<file path="src/rtl/float_frame_max.sv">
// Per-frame maximum/minimum tracker for IEEE-754 single-precision samples.
// Results are published once per FRAME_LEN accepted samples and held until taken.
module float_frame_max #(
    parameter int unsigned FRAME_LEN = 8
) (
    input  logic                         clk,
    input  logic                         reset,
    input  logic [31:0]                  s_data,
    input  logic                         s_valid,
    output logic                         s_ready,
    output logic [31:0]                  m_max,
    output logic [31:0]                  m_min,
    output logic [$clog2(FRAME_LEN)-1:0] m_max_idx,
    output logic                         m_valid,
    input  logic                         m_ready
);

    localparam int unsigned IW = $clog2(FRAME_LEN);

    typedef enum logic {
        ACCUM = 1'b0,
        HOLD  = 1'b1
    } state_t;

    state_t          state_q, state_d;
    logic [IW-1:0]   cnt_q, cnt_d;
    logic [31:0]     acc_max_q, acc_max_d;
    logic [31:0]     acc_min_q, acc_min_d;
    logic [IW-1:0]   acc_idx_q, acc_idx_d;
    logic [31:0]     m_max_q, m_max_d;
    logic [31:0]     m_min_q, m_min_d;
    logic [IW-1:0]   m_max_idx_q, m_max_idx_d;
    logic            s_ready_q, s_ready_d;
    logic            m_valid_q, m_valid_d;

    logic            accept;
    logic            first;
    logic            last;
    logic            max_upd;
    logic            min_upd;
    logic [31:0]     nxt_max;
    logic [31:0]     nxt_min;
    logic [IW-1:0]   nxt_idx;

    // Strict bit-level float ordering; NaN/Inf fall out of the same rules.
    function automatic logic fgt(input logic [31:0] a, input logic [31:0] b);
        if (a[31] != b[31]) begin
            return !a[31];
        end else if (!a[31]) begin
            return a[30:0] > b[30:0];
        end else begin
            return a[30:0] < b[30:0];
        end
    endfunction

    always_comb begin
        accept  = (state_q == ACCUM) && s_valid;
        first   = (cnt_q == '0);
        last    = (cnt_q == IW'(FRAME_LEN - 1));
        max_upd = first || fgt(s_data, acc_max_q);
        min_upd = first || fgt(acc_min_q, s_data);
        nxt_max = max_upd ? s_data : acc_max_q;
        nxt_min = min_upd ? s_data : acc_min_q;
        nxt_idx = max_upd ? cnt_q  : acc_idx_q;

        state_d     = state_q;
        cnt_d       = cnt_q;
        acc_max_d   = acc_max_q;
        acc_min_d   = acc_min_q;
        acc_idx_d   = acc_idx_q;
        m_max_d     = m_max_q;
        m_min_d     = m_min_q;
        m_max_idx_d = m_max_idx_q;

        if (accept) begin
            acc_max_d = nxt_max;
            acc_min_d = nxt_min;
            acc_idx_d = nxt_idx;
            if (last) begin
                cnt_d       = '0;
                state_d     = HOLD;
                m_max_d     = nxt_max;
                m_min_d     = nxt_min;
                m_max_idx_d = nxt_idx;
            end else begin
                cnt_d = cnt_q + IW'(1);
            end
        end

        if ((state_q == HOLD) && m_valid_q && m_ready) begin
            state_d = ACCUM;
        end

        // Handshake outputs are registered copies of the next state.
        s_ready_d = (state_d == ACCUM);
        m_valid_d = (state_d == HOLD);
    end

    always_ff @(posedge clk) begin
        if (reset) begin
            state_q     <= ACCUM;
            cnt_q       <= '0;
            acc_max_q   <= '0;
            acc_min_q   <= '0;
            acc_idx_q   <= '0;
            m_max_q     <= '0;
            m_min_q     <= '0;
            m_max_idx_q <= '0;
            s_ready_q   <= 1'b1;
            m_valid_q   <= 1'b0;
        end else begin
            state_q     <= state_d;
            cnt_q       <= cnt_d;
            acc_max_q   <= acc_max_d;
            acc_min_q   <= acc_min_d;
            acc_idx_q   <= acc_idx_d;
            m_max_q     <= m_max_d;
            m_min_q     <= m_min_d;
            m_max_idx_q <= m_max_idx_d;
            s_ready_q   <= s_ready_d;
            m_valid_q   <= m_valid_d;
        end
    end

    assign s_ready   = s_ready_q;
    assign m_valid   = m_valid_q;
    assign m_max     = m_max_q;
    assign m_min     = m_min_q;
    assign m_max_idx = m_max_idx_q;

endmodule

</file>
<file path="config.mk">
export PLATFORM = ihp-sg13g2
export DESIGN_NAME = float_frame_max
export DESIGN_NICKNAME = d
export VERILOG_FILES = /design/src/rtl/float_frame_max.sv
export SDC_FILE = /design/constraint.sdc
export NUM_CORES = 1
export LEC_CHECK = 0
export ABC_CLOCK_PERIOD_IN_PS = 2300
export BUFFER_PORTS_ARGS = -buffer_cell sg13g2_buf_2
export CORE_MARGIN = 25
export CORE_UTILIZATION = 37
export CTS_CLUSTER_SIZE = 6
export DETAILED_ROUTE_END_ITERATION = 8
export PLACE_DENSITY_LB_ADDON = 0.12
export SKIP_CTS_REPAIR_TIMING = 1
export SLEW_MARGIN = 20
export SYNTH_ARGS = -nofsm -noshare
export SYNTH_HDL_FRONTEND = slang
export SYNTH_SLANG_ARGS = --single-unit
</file>
<file path="constraint.sdc">
create_clock -name clk -period 2.3 [get_ports clk]
set_clock_uncertainty 0.05 [all_clocks]
set_input_delay 0.115 -clock clk [delete_from_list [all_inputs] [get_ports clk]]
set_output_delay 0.115 -clock clk [all_outputs]
set_load 0.01 [all_outputs]
</file>
==> metrics, run 1 <==
Layout Nets=1353; yosys warns=1; RSZ-0062 raised after global routing=false; crit path max fanout=8; static leakage=1537 nW; Syn Inst Count=997; CP Class=flop to flop; Final GP Congestion=0.5206; Rel. slew slack=0.8518; Power Internal=5.797 mW; clock share of power=0.419; Reg power frac=0.482; WL/cell=27.22 µm; CP required=2.49 ns; IO Port Bufs=104; global-route wire length before repair=55300 µm; startpoint types=flop; H-tree depth=5; total negative slack=0 ns; synth cell count leaders=dfrbpq_1, nor2_1, o21ai_1; initial antenna violation count=0; Worst-Skew Late Latency=0.37 ns; TAP cells=0; share of cells above drive strength 1=0.1388; post-synthesis register bit count=139; Clock Sinks=139; fin crit share=0.9338; Total GRT Usage=0.07295; status=finished, violations left; PD cells=372.6 nW/µm²; max_cap viols=0; Comb power frac=0.099; hold violation count in the final report=0; Antenna diodes=0; Hold WC Path Type=primary input to flop; count leader, synth=dfrbpq_1; grt ovf=0; failing checks=max-fanout violations; fin crit period=2.148 ns; CTS Root Cell=buf_8; worst-margin pin slew=0.3716 ns; final hold slack=0.01183 ns; Distinct cells, synth=39; final count of negative-setup-slack endpoints=0; Net Sw Frac=0.1887; vias per cell=5.679; Die Wd=257.9 µm; Peak Freq=0.4656 GHz; P&R area growth vs syn=19.88%; Synth area leaders=dfrbpq_1, mux2_1, o21ai_1; Reg area=6809 µm²; Final Slew Violations=0; DRC Markers=0; Synth area leader=dfrbpq_1; DP HPWL=28860 µm; Syn Area/Cell=16.05 µm²; largest net degree at the start of global routing=17; Die Height=257.9 µm; wire length on Metal3=17050 µm; DR iter-0 viols=337; CP endpoint kind=flop; Metal4 WL=290 µm; multi-input logic area=7519 µm²; Synth top area share=0.4256; Switching Power=1.348 mW; via count=7531; Ports=105; antenna-violating nets left=0; ys flop type=dfrbpq_1; Die Area=66540 µm²; pins over their fanout limit=1; WL final=36090 µm; sequential area share after synthesis=0.4256; Metal2 WL=18750 µm; Synth Cell Area=16000 µm²; core area=42330 µm²; vias in the first global route=8053; Max Buffers Root-to-Sink=3; DRT Pass-1 Iters=4; Initial Util=0.3780; CTS Buf Count=49; CTS tree=built; worst ir drop on vdd=0.006278 V; # rows=54; Clock transition at path regs=0.03 ns; FILL cells=2625; Crit path arrival time=2.33 ns
[cell families after synthesis]
group           after synthesis  synth area share
simple gates                403            0.2318
flops                       139            0.4256
buf+inv                     153            0.1042
other cells                   1         0.0004536
mux                          89            0.1009
compound gates              182            0.1098
xor+xnor                     30           0.02722
[worst max-delay path, stage by stage, from the launching register on]
cell and delay (ns):
dfrbpq_1 0.21, nand2b_1 0.10, and3_1 0.13, a221oi_1 0.07, nand3b_1 0.15, a221oi_1 0.28
o21ai_1 0.15, a221oi_1 0.23, buf_2 0.22, buf_4 0.17, buf_1 0.10, o21ai_1 0.06
a21oi_1 0.08
[power by group through the flow]
stage	logic, mW	clock network (mW)	registers, mW
CTS	0.698	3.03	3.45
floorplan	0.612	0	3.45
finish	0.708	2.99	3.45
detailed placement	0.693	0	3.47
global placement	0.693	0	3.47
global route	0.776	3.16	3.46
[area by class of cell]
type	count	share of cell area
Multi-Input combinational cell	704	0.3920
Timing Repair Buffer	214	0.09886
Clock inverter	11	0.003122
Inverter	70	0.01996
Sequential cell	139	0.3550
Tie cell	139	0.05260
Clock buffer	49	0.07842
[layout by cell type, fill, tap and decap left out, drive strengths merged, types with 19 or more instances in the layout]
master  Yosys  layout
a21oi      62      62
xnor2      19      19
mux2       89      89
dfrbpq    139     139
buf        81     261
nand2      34      34
o21ai      95      95
inv        70      81
nor2      100     100
nor2b      68      68
nor3       37      37
nor4       27      27
nand2b     56      56
tiehi       1     139
[worst paths after layout]
path                startpoint           end  slack (ns)  cells after the start
setup reg to reg  acc_max_q[3]  m_max_idx[0]        0.15                     12
hold reg to reg   acc_idx_q[2]  acc_idx_q[2]        0.24                      2
hold / removal      s_data[29]     m_min[29]        0.01                      4
setup / recovery  acc_max_q[3]  m_max_idx[0]        0.15                     12
[sequential cells by signal, indices dropped and copies added, names as in the netlist]
signal	cells
acc_idx_q	3
acc_max_q	32
acc_min_q	32
cnt_q	3
m_max	32
m_max_idx	3
m_min	32
m_valid	1
s_ready	1
[routing by layer]
metal,part of all wire,global-route usage,vias up
Metal3,0.47,0.1238,73
Metal2,0.52,0.1724,3411
Metal1,-,-,4047
Metal4,0.0080,0,0
Metal5,0,0,-
[per-stage QoR]
| stage | cell area [µm²] | setup slack [ns] | power (mW) | cells | utilization |
|---|---|---|---|---|---|
| 3_5_place_dp | 17510 | 0.08060 | 4.168 | 1258 | 0.4138 |
| 3_3_place_gp | 17510 | 0.1172 | 4.167 | 1258 | 0.4138 |
| 2_1_floorplan | 17000 | 0.5080 | 4.066 | 1135 | - |
| 6_report | 19180 | 0.1523 | 7.147 | 1326 | 0.4531 |
| 5_1_grt | 19180 | 0.004076 | 7.389 | 1326 | 0.4531 |
| 4_1_cts | 19080 | 0.07987 | 7.171 | 1318 | 0.4507 |
Power figures use the tool's default switching activity.
==> inputs of run 2 (changes only) <==
--- a/config.mk
+++ b/config.mk
@@ -5,6 +5,7 @@
 export SDC_FILE = /design/constraint.sdc
 export NUM_CORES = 1
 export LEC_CHECK = 0
+export ABC_AREA = 1
 export ABC_CLOCK_PERIOD_IN_PS = 2300
 export BUFFER_PORTS_ARGS = -buffer_cell sg13g2_buf_2
 export CORE_MARGIN = 25
==> run 2 against run 1 <==
  * The run still ends with max-fanout violations unresolved
  * Die area is 6.3% lower
  * Combinational power is 6.6% higher
  * Register-to-register slack better by 0.03 ns
  * Largest cell class is now registers
  * Clock-buffer cell count stayed put
  * Via count is 1.0% lower
==> metrics, run 2 <==
status=finished, violations left (unchanged); failing checks=max-fanout violations (unchanged); Switching Power=1.485 mW (was 1.348 mW); worst ir drop on vdd=0.01829 V (was 0.006278 V); DRC Markers=0 (unchanged); initial antenna violation count=0 (unchanged); post-synthesis register bit count=139 (unchanged); # rows=52 (was 54); DR iter-0 viols=248 (was 337); grt ovf=0 (unchanged); CTS Root Cell=buf_8 (unchanged); Rel. slew slack=0.8969 (was 0.8518); via count=7456 (was 7531); Power Internal=5.703 mW (was 5.797 mW); largest net degree at the start of global routing=17 (unchanged); share of cells above drive strength 1=0.2473 (was 0.1388); fin crit share=0.9197 (was 0.9338); Syn Area/Cell=14.44 µm² (was 16.05 µm²); Synth area leader=dfrbpq_1 (unchanged); sequential area share after synthesis=0.4618 (was 0.4256); Top Usage Layer GRT=Metal2 (unchanged); Ports=105 (unchanged); commonest cells after routing, fill and taps aside=o21ai_1, dfrbpq_1, tiehi (was dfrbpq_1, tiehi, buf_2); Worst-Skew Late Latency=0.38 ns (was 0.37 ns); pre-CTS setup slack=0.1649 ns (was 0.08060 ns); synth cell count leaders=o21ai_1, dfrbpq_1, inv_1 (was dfrbpq_1, nor2_1, o21ai_1); Initial Util=0.3766 (was 0.3780); static leakage=1365 nW (was 1537 nW); final count of negative-setup-slack endpoints=0 (unchanged); DRT Pass-1 Iters=4 (unchanged); ys flop type=dfrbpq_1 (unchanged); yosys warns=1 (unchanged); Comb power frac=0.105 (was 0.099); GR Util Metal4=0 (unchanged); core area=39150 µm² (was 42330 µm²); P&R area growth vs syn=26.54% (was 19.88%); Die Wd=249.6 µm (was 257.9 µm); Synth top area share=0.4618 (was 0.4256); startpoint types=flop (unchanged); fin crit period=2.115 ns (was 2.148 ns); max_cap viols=0 (unchanged); Metal2 Use GR=0.1629 (was 0.1724); Peak Freq=0.4727 GHz (was 0.4656 GHz); CTS Buf Count=49 (unchanged); Layout Nets=1398 (was 1353); Synth Cell Area=14750 µm² (was 16000 µm²); CP required=2.50 ns (was 2.49 ns); count leader, synth=o21ai_1 (was dfrbpq_1); Metal2 WL=17360 µm (was 18750 µm); Setup crit end=acc_max_q[22] (was m_max_idx[0]); Worst Reg-to-Reg Cells=20 (was 12); Final WS setup=0.1846 ns (was 0.1523 ns); r2r endpoint=acc_max_q[22] (was m_max_idx[0]); CP endpoint kind=flop (unchanged); Clock transition at path regs=0.03 ns (about the same); Hold WC Path Type=primary input to flop (unchanged); WL/cell=24.42 µm (was 27.22 µm); wire length on Metal3=15920 µm (was 17050 µm); vias per cell=5.438 (was 5.679); Max Buffers Root-to-Sink=3 (unchanged); crit path max fanout=6 (was 8); Synth area leaders=dfrbpq_1, o21ai_1, nand2_2 (was dfrbpq_1, mux2_1, o21ai_1); Die Area=62320 µm² (was 66540 µm²); vias in the first global route=8003 (was 8053); Syn Inst Count=1021 (was 997); total negative slack=0 ns (unchanged); PD cells=385.3 nW/µm² (was 372.6 nW/µm²); CTS tree=built (unchanged); dpl cells=1301 (was 1258); clock share of power=0.417 (was 0.419); antenna-violating nets left=0 (unchanged); Distinct cells, synth=32 (was 39); Metal4 WL=203 µm (was 290 µm); Die Height=249.6 µm (was 257.9 µm); WL final=33480 µm (was 36090 µm); H-tree depth=5 (unchanged); Final Slew Violations=0 (unchanged); Non-Filler Instances=1371 (was 1326); Clock Sinks=139 (unchanged); Total GRT Usage=0.07177 (was 0.07295); Final Power=7.190 mW (was 7.147 mW); Reg power frac=0.478 (was 0.482); crit path from=acc_max_q[25] (was acc_max_q[3]); CP Class=flop to flop (unchanged); Final GP Congestion=0.5075 (was 0.5206); Net Sw Frac=0.2066 (was 0.1887); worst reg2reg setup slack=0.18 ns (was 0.15 ns); Antenna diodes=0 (unchanged); DP HPWL=26520 µm (was 28860 µm); Crit path arrival time=2.31 ns (was 2.33 ns); routing usage on Metal3=0.1273 (was 0.1238); hold violation count in the final report=0 (unchanged); pins over their fanout limit=1 (unchanged); FF-to-FF Start=acc_max_q[25] (was acc_max_q[3]); global-route wire length before repair=51930 µm (was 55300 µm); IO Port Bufs=104 (unchanged); FILL cells=2448 (was 2625); most common cell after layout, fill and taps aside=o21ai_1; TAP cells=0 (unchanged); worst-margin pin slew=0.2585 ns (was 0.3716 ns)
-- run 2: cells by family after synthesis --
logic type,synth area share
AO/OA/AOI/OAI,0.2319
XOR/XNOR,0.0009843
buffers and inverters,0.08600
flip-flops,0.4618
other,0.0004922
AND/OR/NAND/NOR,0.2189
-- run 2: power by group through the flow --
| stage | logic [mW] | registers [mW] | clock network, mW |
|---|---|---|---|
| after floorplan | 0.541 | 3.45 | 0 |
| after global placement | 0.733 | 3.46 | 0 |
| after detailed placement | 0.736 | 3.46 | 0 |
| after CTS | 0.739 | 3.44 | 3.05 |
| after global routing | 0.850 | 3.44 | 3.17 |
| final | 0.755 | 3.44 | 3.00 |
-- run 2: routing by layer --
metal / part of all wire / vias to the layer above
Metal5: 0 / -
Metal4: 0.0061 / 0
Metal3: 0.48 / 47
Metal2: 0.52 / 3332
Metal1: - / 4077
-- run 2: how the worst min path moves through the flow --
stage / from / end / slack [ns] / depth (start not counted)
floorplan: m_ready / m_valid / 0.20 / 3
global route: s_data[26] / m_max[26] / 0.0001 / 5
detailed placement: m_max_idx[0] / m_max_idx[0] / 0.24 / 2
finish: s_data[2] / m_max[2] / 0.01 / 5
CTS: reset / cnt_q[1] / -0.15 / 2
global placement: m_max[31] / m_max[31] / 0.24 / 2
-- run 2: area by class of cell --
type / count / area [µm²] / share of cell area
flip-flops and latches: 139 / 6809 / 0.3649
multi-input cells: 691 / 6673 / 0.3576
repair buffers: 216 / 1900 / 0.1018
clock buffers: 49 / 1504 / 0.08060
tie cells: 139 / 1009 / 0.05406
inverters: 126 / 705.8 / 0.03782
clock inverters: 11 / 59.88 / 0.003209
-- run 2: stage by stage --
stage               instance area (µm²)  hold slack, ns    util
floorplan                         15750          0.2014       -
global placement                  16900          0.2358  0.4317
detailed placement                16900          0.2413  0.4317
CTS                               18470         -0.1525  0.4717
global route                      18660      0.00009776  0.4766
finish                            18660         0.01210  0.4766
-- run 2: worst max-delay path, stage by stage, from the launching register on --
cell	delay [ns]
dfrbpq_1	0.21
inv_2	0.04
a22oi_1	0.10
and3_1	0.15
nand3b_1	0.11
buf_4	0.11
nor3_2	0.08
nand2_2	0.11
nor2_2	0.06
o21ai_1	0.08
nand2_1	0.06
nand2_2	0.05
nand2_2	0.04
nand2b_1	0.07
nand2_2	0.05
nand2_2	0.06
nand2_2	0.13
buf_1	0.22
nand2_2	0.08
nand2_2	0.06
a21oi_2	0.06
